==> src/rtl/core_pkg.sv <==
// ---------------------------------------------------------------------------
// core_pkg
//   Shared definitions for the RV32 pipeline front end.
//   - XLEN          : datapath width
//   - NOP_INSTR     : canonical bubble instruction (addi x0, x0, 0), also used
//                     by the decode flush path
//   - fetch_state_e : states of the instruction-fetch handshake FSM
// ---------------------------------------------------------------------------
package core_pkg;

  localparam int XLEN = 32;

  localparam logic [XLEN-1:0] NOP_INSTR = 32'h0000_0013;

  typedef enum logic [1:0] {
    S_REQ  = 2'd0,
    S_WAIT = 2'd1,
    S_HOLD = 2'd2
  } fetch_state_e;

endpackage

==> src/rtl/pc_fetch_stage_if_id_reg.sv <==
// ---------------------------------------------------------------------------
// if_id_reg
//   IF/ID pipeline register. A flush always wins, then a fresh delivery, then
//   stall-hold; an unstalled cycle with nothing to deliver inserts a bubble.
//
//   Ports:
//     clk, rst_n            clock, synchronous active-low reset
//     flush                 kill the IF/ID contents (redirect)
//     stall                 hold the current contents
//     load                  a fetched instruction is being delivered
//     load_pc, load_instr   PC and word of the delivered instruction
//     valid, pc, instr      registered IF/ID contents
// ---------------------------------------------------------------------------
module if_id_reg
  import core_pkg::*;
#(
  parameter logic [XLEN-1:0] NOP_INSTR = core_pkg::NOP_INSTR
) (
  input  logic            clk,
  input  logic            rst_n,
  input  logic            flush,
  input  logic            stall,
  input  logic            load,
  input  logic [XLEN-1:0] load_pc,
  input  logic [XLEN-1:0] load_instr,
  output logic            valid,
  output logic [XLEN-1:0] pc,
  output logic [XLEN-1:0] instr
);

  // Priority: reset, flush, delivery, bubble; stall with none of these holds.
  // The PC field is left untouched on flush/bubble since valid=0 masks it.
  always_ff @(posedge clk) begin
    if (!rst_n) begin
      valid <= 1'b0;
      pc    <= '0;
      instr <= NOP_INSTR;
    end else if (flush) begin
      valid <= 1'b0;
      instr <= NOP_INSTR;
    end else if (load) begin
      valid <= 1'b1;
      pc    <= load_pc;
      instr <= load_instr;
    end else if (!stall) begin
      valid <= 1'b0;
      instr <= NOP_INSTR;
    end
  end

endmodule

==> src/rtl/pc_fetch_stage.sv <==
// ---------------------------------------------------------------------------
// pc_fetch_stage
//   PC register and instruction-fetch stage of the pipelined RV32 core.
//   Issues one fetch at a time over a req/gnt/rvalid handshake, loads the
//   IF/ID register, holds on stall, flushes and kills the in-flight fetch on
//   redirect, and parks one response in a skid buffer while ID is stalled.
//
//   Ports:
//     clk, rst_n                clock, synchronous active-low reset
//     next_pc, jump             next-PC logic result and redirect flag
//     stall                     hazard-unit hold request
//     cur_pc                    PC of the next fetch (to next-PC logic)
//     imem_req, imem_addr       fetch request and address
//     imem_gnt                  request accepted
//     imem_rvalid, imem_rdata   fetch response
//     if_id_valid/pc/instr      IF/ID pipeline register contents
//
//   Optional build macro FETCH_PERF_EN adds perf_fetch_cnt (deliveries) and
//   perf_kill_cnt (discarded responses and dropped skid-buffer entries).
// ---------------------------------------------------------------------------
module pc_fetch_stage #(
  parameter logic [31:0] RESET_PC  = 32'h0000_0000,
  parameter logic [31:0] NOP_INSTR = core_pkg::NOP_INSTR
) (
  input  logic                     clk,
  input  logic                     rst_n,
  input  logic [core_pkg::XLEN-1:0] next_pc,
  input  logic                     jump,
  input  logic                     stall,
  output logic [core_pkg::XLEN-1:0] cur_pc,
  output logic                     imem_req,
  output logic [core_pkg::XLEN-1:0] imem_addr,
  input  logic                     imem_gnt,
  input  logic                     imem_rvalid,
  input  logic [core_pkg::XLEN-1:0] imem_rdata,
  output logic                     if_id_valid,
  output logic [core_pkg::XLEN-1:0] if_id_pc,
  output logic [core_pkg::XLEN-1:0] if_id_instr
`ifdef FETCH_PERF_EN
  ,
  output logic [31:0]              perf_fetch_cnt,
  output logic [31:0]              perf_kill_cnt
`endif
);

  import core_pkg::*;

  fetch_state_e    state;
  logic [XLEN-1:0] fetch_pc;
  logic [XLEN-1:0] skid_buf;
  logic            kill;

  logic            deliver;
  logic [XLEN-1:0] deliver_instr;
  logic            discard;

  // Gated by rst_n so no request escapes during the reset cycle itself.
  assign imem_req  = (state == S_REQ) && rst_n;
  assign imem_addr = cur_pc;

  // Decide what this cycle does with a response or the skid buffer. A
  // response is discarded if its fetch was killed earlier or a redirect
  // lands in the same cycle; a redirect also drops a parked buffer.
  always_comb begin
    deliver       = 1'b0;
    deliver_instr = skid_buf;
    discard       = 1'b0;
    case (state)
      S_WAIT: begin
        if (imem_rvalid) begin
          if (kill || jump) begin
            discard = 1'b1;
          end else if (!stall) begin
            deliver       = 1'b1;
            deliver_instr = imem_rdata;
          end
        end
      end
      S_HOLD: begin
        if (jump) begin
          discard = 1'b1;
        end else if (!stall) begin
          deliver = 1'b1;
        end
      end
      default: ;
    endcase
  end

  // Fetch FSM, PC and skid buffer. The PC advances only on grant unless a
  // redirect arrives, which updates it from any state. A redirect while a
  // fetch is outstanding sets kill so the later response is thrown away.
  always_ff @(posedge clk) begin
    if (!rst_n) begin
      state    <= S_REQ;
      cur_pc   <= RESET_PC;
      fetch_pc <= RESET_PC;
      kill     <= 1'b0;
      skid_buf <= NOP_INSTR;
    end else begin
      if (jump) begin
        cur_pc <= next_pc;
      end
      case (state)
        S_REQ: begin
          if (imem_gnt) begin
            fetch_pc <= cur_pc;
            cur_pc   <= next_pc;
            kill     <= jump;
            state    <= S_WAIT;
          end
        end
        S_WAIT: begin
          if (imem_rvalid) begin
            kill <= 1'b0;
            if (!(kill || jump) && stall) begin
              skid_buf <= imem_rdata;
              state    <= S_HOLD;
            end else begin
              state <= S_REQ;
            end
          end else if (jump) begin
            kill <= 1'b1;
          end
        end
        S_HOLD: begin
          if (jump || !stall) begin
            state <= S_REQ;
          end
        end
        default: state <= S_REQ;
      endcase
    end
  end

  if_id_reg #(
    .NOP_INSTR (NOP_INSTR)
  ) u_if_id_reg (
    .clk        (clk),
    .rst_n      (rst_n),
    .flush      (jump),
    .stall      (stall),
    .load       (deliver),
    .load_pc    (fetch_pc),
    .load_instr (deliver_instr),
    .valid      (if_id_valid),
    .pc         (if_id_pc),
    .instr      (if_id_instr)
  );

`ifdef FETCH_PERF_EN
  // Free-running event counters, wrapping at 2^32.
  always_ff @(posedge clk) begin
    if (!rst_n) begin
      perf_fetch_cnt <= '0;
      perf_kill_cnt  <= '0;
    end else begin
      if (deliver) begin
        perf_fetch_cnt <= perf_fetch_cnt + 32'd1;
      end
      if (discard) begin
        perf_kill_cnt <= perf_kill_cnt + 32'd1;
      end
    end
  end
`endif

endmodule

==> config.mk <==
export PLATFORM = ihp-sg13g2
export DESIGN_NAME = pc_fetch_stage
export DESIGN_NICKNAME = d
export VERILOG_FILES = /design/src/rtl/core_pkg.sv /design/src/rtl/pc_fetch_stage_if_id_reg.sv /design/src/rtl/pc_fetch_stage.sv
export SDC_FILE = /design/constraint.sdc
export NUM_CORES = 1
export LEC_CHECK = 0
export BUFFER_PORTS_ARGS = -buffer_cell sg13g2_buf_2
export CORE_ASPECT_RATIO = 0.7
export CORE_MARGIN = 20
export CORE_UTILIZATION = 40
export CTS_CLUSTER_SIZE = 6
export DETAILED_ROUTE_END_ITERATION = 12
export PLACE_DENSITY_LB_ADDON = 0.12
export SYNTH_ARGS = -nofsm -noshare
export SYNTH_HDL_FRONTEND = slang
export SYNTH_HIERARCHICAL = 1
export SYNTH_SLANG_ARGS = --single-unit
==> constraint.sdc <==
create_clock -name clk -period 3.78 [get_ports clk]
set_input_delay 0.378 -clock clk [delete_from_list [all_inputs] [get_ports clk]]
set_output_delay 0.378 -clock clk [all_outputs]
set_load 0.01 [all_outputs]
==> results.sh, run 1 <==
export IMPL_status="finished, violations left"
export IMPL_violations="max-fanout violations"
export IMPL_synth_area_per_cell_um2=19.0
export IMPL_hold_ws_ns=0.176
export IMPL_ys_ff_latch=164
export IMPL_path_class="reg -> reg"
export IMPL_grt_max_degree=17
export IMPL_drt_initial_drc_count=211
export IMPL_mostFrequentLayoutCell="buf_2"
export IMPL_postCtsSetupBuffers=0
export IMPL_yosysWarnings=4
export IMPL_hold_viol=0
export IMPL_muxShareOfSynthArea_pct=15.7
export IMPL_cts_tree="done"
export IMPL_ant_nets=0
export IMPL_setup_slack_ns=1.35
export IMPL_start_util_pct=41.7
export IMPL_num_antenna_cells=0
export IMPL_cts_root_buffer="buf_8"
export IMPL_fin_crit_sh_pct=64.4
export IMPL_port_buffers=199
export IMPL_die_area_um2=54300
export IMPL_taps=0
export IMPL_worst_pin_slew_ns=0.667
export IMPL_die_x_um=270
export IMPL_htreeDepth=5
export IMPL_num_vias=6087
export IMPL_core_area_um2=35600
export IMPL_slew_viol_final=0
export IMPL_power_leakage_nw=1150
export IMPL_peakVddDrop_uv=2050
export IMPL_dpl_worst_slack_ns=1.16
export IMPL_cp_num_cells=8
export IMPL_routedWlPerCell_um=25.1
export IMPL_crit_required_ns=4.03
export IMPL_cp_arrival_ns=2.69
export IMPL_io_pins=200
export IMPL_critPathMostFrequentCell="buf_1"
export IMPL_syn_to_final_growth_pct=28.2
export IMPL_antenna_found_initial=0
export IMPL_crit_family="simple AND/OR/NAND/NOR gates"
export IMPL_startpoint="state[1]"
export IMPL_crit_chain="nand3b_1, nor4_1, or2_1, nor2b_2, buf_1, buf_1, mux2_1, and2_1"
export IMPL_synth_simple_gate_area_share_pct=16.6
export IMPL_wl_mm=29.5
export IMPL_cap_violations=0
export IMPL_insertion_delay_ns=0.37
export IMPL_grt_pass1_vias=6645
export IMPL_first_pass_iters=5
export IMPL_grtUsageTotal_pct=7.17
export IMPL_metal4_length_um=178
export IMPL_wl_metal3_mm=13.9
export IMPL_ff2ff_path_depth=8
export IMPL_powerDensity_nw_per_um2=237
export IMPL_drc=0
export IMPL_cts_hold_fix_buffers=0
export IMPL_fin_skew_ns=0.00488
export IMPL_grt_pass1_wl_mm=45.2
export IMPL_min_path_type="in -> reg"
export IMPL_slew_headroom_pct=73.4
export IMPL_final_cell_mix="buf_2 (199), dfrbpq_1 (164), tiehi (164), and2_1 (154), mux2_1 (126)"
export IMPL_hpwl_mm=23.3
export IMPL_metal2_length_mm=15.4
export IMPL_fin_nets=1247
export IMPL_cp_endpoint="u_if_id_reg/pc[23]"
export IMPL_r2r_end="u_if_id_reg/pc[23]"
export IMPL_fillCellCount=1984
export IMPL_endpoint_kind="flop"
export IMPL_post_cts_resized=0
export IMPL_finalCriticalPeriod_ns=2.43
export IMPL_clk_path_buf_depth=3
export IMPL_ff2ff_setup_slack_ns=1.35
export IMPL_r2r_start="state[1]"
export IMPL_final_layout_size_suffix_gt1_share_pct=21.5
export IMPL_rows=41
export IMPL_path_max_fanout=8
export IMPL_cp_start_kind="flop"
export IMPL_synth_compound_area_share_pct=6.73
export IMPL_clkTransAtPathRegs_ns=0.03
export IMPL_via_per_inst=5.16
export IMPL_fp_dieH_um=201
export IMPL_synth_comb_area_leader="simple AND/OR/NAND/NOR gates"
export IMPL_cts_sinks=164
export IMPL_netlist_area_um2=14800
export IMPL_drv_fanout=1
export IMPL_overflow=0
export IMPL_routabilityCongestion=0.557
export IMPL_slowest_stage="nor4_1"
export IMPL_synth_cells=779
export IMPL_fmax_ghz=0.411
export IMPL_rsz0062_at_grt="no"
export IMPL_setup_viol=0
export IMPL_synthXorXnorAreaFrac_pct=0
export IMPL_crit_buf_inv=2
export IMPL_synthFlopType="dfrbpq_1"
export IMPL_netlist_cell_type_count=27
export IMPL_final_util_pct=53.4
export IMPL_seq_area_frac_synth_pct=54.2
export IMPL_numCtsBuffers=49
export IMPL_fin_setup_tns_ns=0
export IMPL_critPathMaxStageDelay_ns=0.55
-- registers in the layout, indices dropped and copies added (netlist names) --
signal and cells:
fetch_pc 32, u_if_id_reg/instr 32, state 2, kill 1
cur_pc 32, u_if_id_reg/pc 32, skid_buf 32, u_if_id_reg/valid 1
-- cell families after synthesis --
kind of cell,after synthesis
and+or+nand+nor,275
buffers and inverters,107
other,2
AOI/OAI and AO/OA,103
DFF,164
muxes,128
-- synth_stat cells (5+ instances only) --
cell | number | share of area (%)
a21oi_1 | 34 | 2.1
o21ai_1 | 36 | 2.2
a22oi_1 | 32 | 2.3
or2_1 | 5 | 0.31
nand3_1 | 32 | 2.0
dfrbpq_1 | 164 | 54
buf_2 | 15 | 0.92
inv_1 | 6 | 0.22
and2_1 | 154 | 9.4
buf_1 | 77 | 3.8
buf_8 | 5 | 0.80
mux2_1 | 126 | 15
nor2b_1 | 31 | 1.9
nor2_1 | 36 | 1.8
nand2b_1 | 10 | 0.61
-- worst min-delay path by stage --
stage | depth (start not counted) | end | slack, ns | startpoint
3_3_place_gp | 2 | fetch_pc[10] | 0.29 | fetch_pc[10]
5_1_grt | 2 | kill | 0.15 | imem_rvalid
4_1_cts | 2 | kill | 0.15 | imem_rvalid
3_5_place_dp | 2 | fetch_pc[2] | 0.30 | fetch_pc[2]
2_1_floorplan | 2 | fetch_pc[22] | 0.28 | fetch_pc[22]
6_report | 2 | kill | 0.18 | imem_rvalid
-- through the flow --
| stage | std cells | total power [mW] | instance area, um2 |
|---|---|---|---|
| after floorplan | 941 | 2.59 | 16000 |
| after global placement | 1126 | 2.68 | 17500 |
| after detailed placement | 1126 | 2.68 | 17500 |
| after CTS | 1179 | 4.53 | 19000 |
| after global routing | 1179 | 4.63 | 19000 |
| final | 1179 | 4.50 | 19000 |
-- per-layer routing --
layer	up-vias	share of wire [%]	global-route usage, %
Metal5	-	0.020	0
Metal4	2	0.60	0.0408
Metal3	41	47	12.5
Metal2	2670	52	16.6
Metal1	3374	-	-
-- report_power, final --
part	total, mW	internal [mW]	switching [mW]
registers	2.42	2.40	0.0252
clock network	1.83	1.26	0.577
logic	0.240	0.110	0.130
total	4.50	3.76	0.732
-- layout make-up --
type	count	area (um2)	share of cell area, %
Clock buffer	49	1500	7.92
Clock inverter	4	21.8	0.115
Inverter	7	39.9	0.210
Multi-Input combinational cell	506	5780	30.4
Sequential cell	164	8030	42.3
Tie cell	164	1190	6.26
Timing Repair Buffer	285	2430	12.8
(Power assumes the default switching activity.)
==> run 2: changes to the inputs <==
--- a/config.mk
+++ b/config.mk
@@ -5,6 +5,7 @@
 export SDC_FILE = /design/constraint.sdc
 export NUM_CORES = 1
 export LEC_CHECK = 0
+export ABC_AREA = 1
 export BUFFER_PORTS_ARGS = -buffer_cell sg13g2_buf_2
 export CORE_ASPECT_RATIO = 0.7
 export CORE_MARGIN = 20
==> constraint.sdc (replaced) <==
create_clock -name clk -period 2.5 [get_ports clk]
set_input_delay 0.25 -clock clk [delete_from_list [all_inputs] [get_ports clk]]
set_output_delay 0.25 -clock clk [all_outputs]
set_load 0.01 [all_outputs]
==> run 2 against run 1 <==
The flow still finishes with violations (max-fanout violations). Via count grew 11%. Maximum frequency is 27% higher. Combinational power increased by 62%. Synthesized cell count is 26% higher. Core utilization about the same. Cell area increased by 0.14%. Register-to-register slack got worse by 0.76 ns. Wire length rose by 0.23%. Hold slack got worse by 0.13 ns. Count of clock-buffer cells in the layout unchanged. Critical path type unchanged. Critical endpoint is now u_if_id_reg/instr[8]. Largest power group unchanged. Highest routed layer is now Metal4.
==> results.sh, run 2 <==
export IMPL_seq_area_frac_synth_pct=54.2
export IMPL_postCtsSetupBuffers=0
export IMPL_ff2ff_path_depth=11
export IMPL_num_vias=6728
export IMPL_fp_dieH_um=201
export IMPL_post_cts_resized=0
export IMPL_taps=0
export IMPL_synthTopCellsByArea="dfrbpq_1 (54%), nand2_1 (8.4%), a21oi_1 (6.0%)"
export IMPL_antenna_found_initial=0
export IMPL_die_x_um=270
export IMPL_syn_to_final_growth_pct=28.2
export IMPL_yosysMostFrequentCell="nand2_1"
export IMPL_path_class="reg -> reg"
export IMPL_synthFlopType="dfrbpq_1"
export IMPL_numCtsBuffers=49
export IMPL_rsz0062_at_grt="no"
export IMPL_grt_pass1_wl_mm=46.2
export IMPL_fin_nets=1452
export IMPL_num_antenna_cells=0
export IMPL_crit_required_ns=2.74
export IMPL_cts_root_buffer="buf_8"
export IMPL_grtUsageTotal_pct=7.26
export IMPL_ys_top_cells_by_count="nand2_1 (171), dfrbpq_1 (164), inv_1 (138)"
export IMPL_powerDensity_nw_per_um2=361
export IMPL_status="finished, violations left"
export IMPL_first_pass_iters=4
export IMPL_hold_viol=0
export IMPL_slew_headroom_pct=87.9
export IMPL_clkTransAtPathRegs_ns=0.03
export IMPL_hpwl_mm=23.9
export IMPL_grt_pass1_vias=7252
export IMPL_crit_buf_inv=5
export IMPL_slowest_stage="dfrbpq_1"
export IMPL_final_cell_mix="buf_2 (201), nand2_1 (171), dfrbpq_1 (164), tiehi (164), inv_1 (142)"
export IMPL_stdcell_area_um2=19000
export IMPL_htreeDepth=5
export IMPL_fin_crit_sh_pct=76.6
export IMPL_start_util_pct=41.6
export IMPL_slew_viol_final=0
export IMPL_worst_pin_slew_ns=0.304
export IMPL_metal4_length_um=121
export IMPL_cts_hold_fix_buffers=0
export IMPL_finalCriticalPeriod_ns=1.92
export IMPL_power_frac_seq_pct=54.0
export IMPL_swShare_pct=16.6
export IMPL_crit_family="buffers and inverters"
export IMPL_critPathMaxStageDelay_ns=0.22
export IMPL_wl_mm=29.6
export IMPL_core_area_um2=35600
export IMPL_violations="max-fanout violations"
export IMPL_place_area_um2=17500
export IMPL_fmax_ghz=0.522
export IMPL_r2r_start="state[1]"
export IMPL_yosysWarnings=4
export IMPL_mostFrequentLayoutCell="buf_2"
export IMPL_insertion_delay_ns=0.37
export IMPL_drc=0
export IMPL_rows=41
export IMPL_drt_initial_drc_count=234
export IMPL_r2r_end="u_if_id_reg/instr[8]"
export IMPL_pwr_share_comb_pct=5.7
export IMPL_wl_metal3_mm=13.6
export IMPL_port_buffers=199
export IMPL_overflow=0
export IMPL_cp_arrival_ns=2.16
export IMPL_min_path_type="in -> reg"
export IMPL_endpoint_kind="flop"
export IMPL_cap_violations=0
export IMPL_fillCellCount=2148
export IMPL_ant_nets=0
export IMPL_routabilityCongestion=0.568
export IMPL_ys_ff_latch=164
export IMPL_ff2ff_setup_slack_ns=0.58
export IMPL_p_switching_mw=1.14
export IMPL_grt_max_degree=17
export IMPL_setup_viol=0
export IMPL_final_util_pct=53.4
export IMPL_cp_num_cells=11
export IMPL_routedWlPerCell_um=21.4
export IMPL_top_layer_used="Metal4"
export IMPL_dp_cells=1331
export IMPL_startpoint="state[1]"
export IMPL_fin_setup_tns_ns=0
export IMPL_power_internal_mw=5.73
export IMPL_die_area_um2=54300
export IMPL_clockPowerShare_pct=40.3
export IMPL_cp_endpoint="u_if_id_reg/instr[8]"
export IMPL_netlist_cell_type_count=23
export IMPL_clk_path_buf_depth=3
export IMPL_netlist_area_um2=14800
export IMPL_critPathMostFrequentCell="buf_1"
export IMPL_peakVddDrop_uv=5900
export IMPL_cp_start_kind="flop"
export IMPL_metal2_length_mm=15.9
export IMPL_synth_cells=978
export IMPL_final_layout_size_suffix_gt1_share_pct=22.3
export IMPL_power_leakage_nw=1120
export IMPL_fin_skew_ns=0.00431
export IMPL_cts_sinks=164
export IMPL_fin_cells=1384
export IMPL_yosys_area_top_type="dfrbpq_1"
export IMPL_crit_chain="inv_2, nand3_1, nor2b_2, nand2b_2, o21ai_1, buf_1, buf_1, buf_1, buf_1, nand2_1, a21oi_1"
export IMPL_drv_fanout=1
export IMPL_path_max_fanout=8
export IMPL_via_per_inst=4.86
export IMPL_synth_top_area_share_pct=54.2
export IMPL_cts_tree="done"
export IMPL_synth_area_per_cell_um2=15.2
export IMPL_io_pins=200
[run 2: cell count changes after synthesis, sizes merged, moves of 2 or more]
cell | previous run | this run
mux2 | 128 | 0
nand2 | 1 | 173
inv | 7 | 141
nor2 | 36 | 62
o21ai | 36 | 97
and2 | 154 | 0
nand3 | 32 | 74
a22oi | 32 | 0
nor4 | 2 | 0
or2 | 5 | 0
nand2b | 10 | 34
a21oi | 34 | 98
[run 2: power groups by stage]
stage | Sequential (mW) | Combinational, mW | Clock, mW
6_report | 3.71 | 0.389 | 2.77
3_3_place_gp | 3.74 | 0.392 | 0
5_1_grt | 3.72 | 0.442 | 2.94
4_1_cts | 3.71 | 0.393 | 2.81
3_5_place_dp | 3.74 | 0.392 | 0
2_1_floorplan | 3.73 | 0.246 | 0
[run 2: kinds of logic (layout without fill, tap and decap cells)]
logic type | count (synthesis) | after routing | synth area share [%]
flops | 164 | 164 | 54.2
other cells | 2 | 164 | 0.0978
simple gates | 377 | 377 | 21.9
buf+inv | 240 | 484 | 11.9
compound gates | 195 | 195 | 11.9
[run 2: metrics by stage]
step	power (mW)	hold WS (ns)	setup WS, ns
2_1_floorplan	3.98	0.263	1.08
3_3_place_gp	4.13	0.273	0.613
3_5_place_dp	4.13	0.277	0.497
4_1_cts	6.92	0.0193	0.579
5_1_grt	7.10	0.0142	0.334
6_report	6.87	0.0447	0.584
[run 2: layout make-up]
cell class / count / area, um2 / share of cell area [%]
Clock inverter: 4 / 21.8 / 0.114
Multi-Input combinational cell: 572 / 5020 / 26.4
Timing Repair Buffer: 290 / 2470 / 13.0
Tie cell: 164 / 1190 / 6.26
Sequential cell: 164 / 8030 / 42.2
Inverter: 141 / 787 / 4.14
Clock buffer: 49 / 1500 / 7.91
[run 2: worst min-delay path by stage]
stage / from / to / depth (start not counted)
6_report: next_pc[16] / cur_pc[16] / 3
5_1_grt: next_pc[5] / cur_pc[5] / 3
3_3_place_gp: fetch_pc[6] / fetch_pc[6] / 2
2_1_floorplan: fetch_pc[22] / fetch_pc[22] / 2
3_5_place_dp: fetch_pc[11] / fetch_pc[11] / 2
4_1_cts: next_pc[23] / cur_pc[23] / 3
[run 2: worst reg2reg max path, stage delays in order (launching register included)]
cell      delay [ns]
dfrbpq_1        0.22
inv_2           0.04
nand3_1         0.10
nor2b_2         0.18
nand2b_2        0.15
o21ai_1         0.18
buf_1           0.21
buf_1           0.16
buf_1           0.18
buf_1           0.18
nand2_1         0.10
a21oi_1         0.08
[run 2: metal layers]
metal | GRT usage, % | up-vias
Metal5 | 0 | -
Metal4 | 0 | 0
Metal3 | 12.5 | 36
Metal2 | 17.1 | 2883
Metal1 | - | 3809
==> run 3: changes to the inputs <==
--- a/config.mk
+++ b/config.mk
@@ -5,7 +5,7 @@
 export SDC_FILE = /design/constraint.sdc
 export NUM_CORES = 1
 export LEC_CHECK = 0
-export ABC_AREA = 1
+export ABC_AREA = 0
 export BUFFER_PORTS_ARGS = -buffer_cell sg13g2_buf_2
 export CORE_ASPECT_RATIO = 0.7
 export CORE_MARGIN = 20
==> constraint.sdc (replaced) <==
create_clock -name clk -period 1.6 [get_ports clk]
set_input_delay 0.16 -clock clk [delete_from_list [all_inputs] [get_ports clk]]
set_output_delay 0.16 -clock clk [all_outputs]
set_load 0.01 [all_outputs]
==> run 3 against run 2 <==
The run still ends with max-fanout violations unresolved. Clock power grew 57%. Final cell count shrank 13%. Hold slack better by 0.0027 ns. Cell area rose by 1.6%. Clock skew up 0.0015 ns. Global-route usage is 0.053 points higher. Die area is 0.11% lower. Combinational power is 54% higher. Via count fell by 9.6%. Setup slack got worse by 0.49 ns. Flip-flop and latch count stayed put. Register-to-register slack worse by 0.43 ns. Largest cell class unchanged. Highest routed layer unchanged.
==> results.sh, run 3 (synthesized netlist as in run 1, its figures left out) <==
export IMPL_status="finished, violations left"
export IMPL_violations="max-fanout violations"
export IMPL_wl_mm=30.3
export IMPL_min_path_type="in -> reg"
export IMPL_cts_sinks=164
export IMPL_insertion_delay_ns=0.37
export IMPL_wl_metal3_mm=14.3
export IMPL_critPathMostFrequentCell="buf_2"
export IMPL_stdcell_area_um2=19300
export IMPL_fp_dieH_um=201
export IMPL_grt_pass1_wl_mm=45.6
export IMPL_total_power_mw=10.7
export IMPL_crit_buf_inv=5
export IMPL_top_layer_used="Metal4"
export IMPL_postCtsSetupBuffers=0
export IMPL_metal4_length_um=115
export IMPL_worst_pin_slew_ns=0.269
export IMPL_drt_initial_drc_count=217
export IMPL_setup_viol=0
export IMPL_crit_chain="dlygate4sd3_1, buf_2, nand3b_1, nor4_1, buf_2, buf_1, buf_2, mux2_1, a22oi_1, nor2_1"
export IMPL_start_util_pct=41.7
export IMPL_final_util_pct=54.3
export IMPL_cts_root_buffer="buf_8"
export IMPL_fin_cells=1209
export IMPL_fin_crit_sh_pct=94.2
export IMPL_endpoint_kind="flop"
export IMPL_slowest_stage="dlygate4sd3_1"
export IMPL_syn_to_final_growth_pct=30.4
export IMPL_htreeDepth=5
export IMPL_hold_path_cell_count=3
export IMPL_cp_num_cells=10
export IMPL_hpwl_mm=23.9
export IMPL_place_area_um2=17700
export IMPL_grt_pass1_vias=6629
export IMPL_slew_headroom_pct=89.3
export IMPL_cp_arrival_ns=1.76
export IMPL_drc=0
export IMPL_via_per_inst=5.03
export IMPL_final_layout_size_suffix_gt1_share_pct=22.6
export IMPL_hold_viol=0
export IMPL_dp_cells=1152
export IMPL_cts_tree="done"
export IMPL_finalCriticalPeriod_ns=1.51
export IMPL_io_pins=200
export IMPL_die_area_um2=54300
export IMPL_numCtsBuffers=49
export IMPL_routedWlPerCell_um=25.0
export IMPL_min_from="next_pc[5]"
export IMPL_grtUsageTotal_pct=7.31
export IMPL_setup_slack_ns=0.0932
export IMPL_rows=41
export IMPL_fin_nets=1277
export IMPL_crit_family="buffers and inverters"
export IMPL_path_class="in -> reg"
export IMPL_ff2ff_path_depth=10
export IMPL_hold_end="cur_pc[5]"
export IMPL_mostFrequentLayoutCell="buf_2"
export IMPL_ff2ff_setup_slack_ns=0.15
export IMPL_clkTransAtPathRegs_ns=0.03
export IMPL_num_antenna_cells=0
export IMPL_clk_path_buf_depth=3
export IMPL_fmax_ghz=0.664
export IMPL_crit_required_ns=1.85
export IMPL_metal2_length_mm=15.9
export IMPL_path_max_fanout=7
export IMPL_fin_setup_tns_ns=0
export IMPL_core_area_um2=35600
export IMPL_hold_ws_ns=0.0474
export IMPL_antenna_found_initial=0
export IMPL_final_cell_mix="buf_2 (214), dfrbpq_1 (164), tiehi (164), and2_1 (154), mux2_1 (126)"
export IMPL_num_vias=6082
export IMPL_rsz0062_at_grt="no"
export IMPL_taps=0
export IMPL_slew_viol_final=0
export IMPL_fin_skew_ns=0.00582
export IMPL_overflow=0
export IMPL_first_pass_iters=4
export IMPL_port_buffers=199
export IMPL_cp_start_kind="primary input"
export IMPL_peakVddDrop_uv=7500
export IMPL_r2r_start="state[0]"
export IMPL_die_x_um=270
export IMPL_critPathMaxStageDelay_ns=0.37
export IMPL_grt_max_degree=17
export IMPL_powerDensity_nw_per_um2=551
export IMPL_r2r_end="u_if_id_reg/instr[5]"
export IMPL_drv_fanout=1
export IMPL_power_leakage_nw=1130
export IMPL_routabilityCongestion=0.553
export IMPL_dpl_worst_slack_ns=0.0404
export IMPL_cap_violations=0
export IMPL_ant_nets=0
-- run 3: cell count changes in the layout (fill, tap and decap cells not counted), sizes merged, moves of 4 or more --
| cell | delta |
|---|---|
| nand3 | -42 |
| dlygate4sd3 | +4 |
| o21ai | -61 |
| and2 | +154 |
| buf | +21 |
| inv | -134 |
| nand2 | -172 |
| a21oi | -64 |
| a22oi | +32 |
| nor2 | -26 |
| or2 | +5 |
| nand2b | -24 |
| mux2 | +128 |
-- run 3: worst reg2reg max path, stage by stage (launching register included) --
cell and delay (ns):
dfrbpq_1 0.17, buf_1 0.12, nand2b_1 0.13, nor3_1 0.09, or2_1 0.10, buf_1 0.16, buf_1 0.18, buf_1 0.19
nor2b_1 0.06, a22oi_1 0.07, nor2_1 0.05
-- run 3: layout make-up --
cell class / count / area [um2]
Timing Repair Buffer: 315 / 2760
Clock inverter: 4 / 21.8
Tie cell: 164 / 1190
Multi-Input combinational cell: 506 / 5780
Fill cell: 2004 / 16200
Inverter: 7 / 39.9
Clock buffer: 49 / 1500
Sequential cell: 164 / 8030
-- run 3: how the worst max path moves through the flow --
stage,from,endpoint
6_report,imem_rvalid,u_if_id_reg/instr[2]
5_1_grt,imem_rvalid,u_if_id_reg/instr[7]
4_1_cts,imem_rvalid,u_if_id_reg/instr[26]
3_5_place_dp,imem_rvalid,u_if_id_reg/instr[25]
3_3_place_gp,imem_rvalid,u_if_id_reg/instr[27]
2_1_floorplan,state[1],u_if_id_reg/pc[0]
-- run 3: power breakdown --
part,switching (mW),internal (mW)
Sequential,0.0581,5.66
Clock,1.37,2.97
Combinational,0.320,0.278
Total,1.74,8.91
-- run 3: what timing repair did --
action | in CTS | in global routing
gates resized for setup | 0 | 2
hold endpoints to repair | 3 | 1
hold buffers | 3 | 1
setup endpoints to repair | 0 | 8
-- run 3: routing by layer --
metal   track usage [%]  vias to the layer above
Metal5                0                        -
Metal4                0                        0
Metal3             12.7                       38
Metal2             17.0                     2611
Metal1                -                     3433
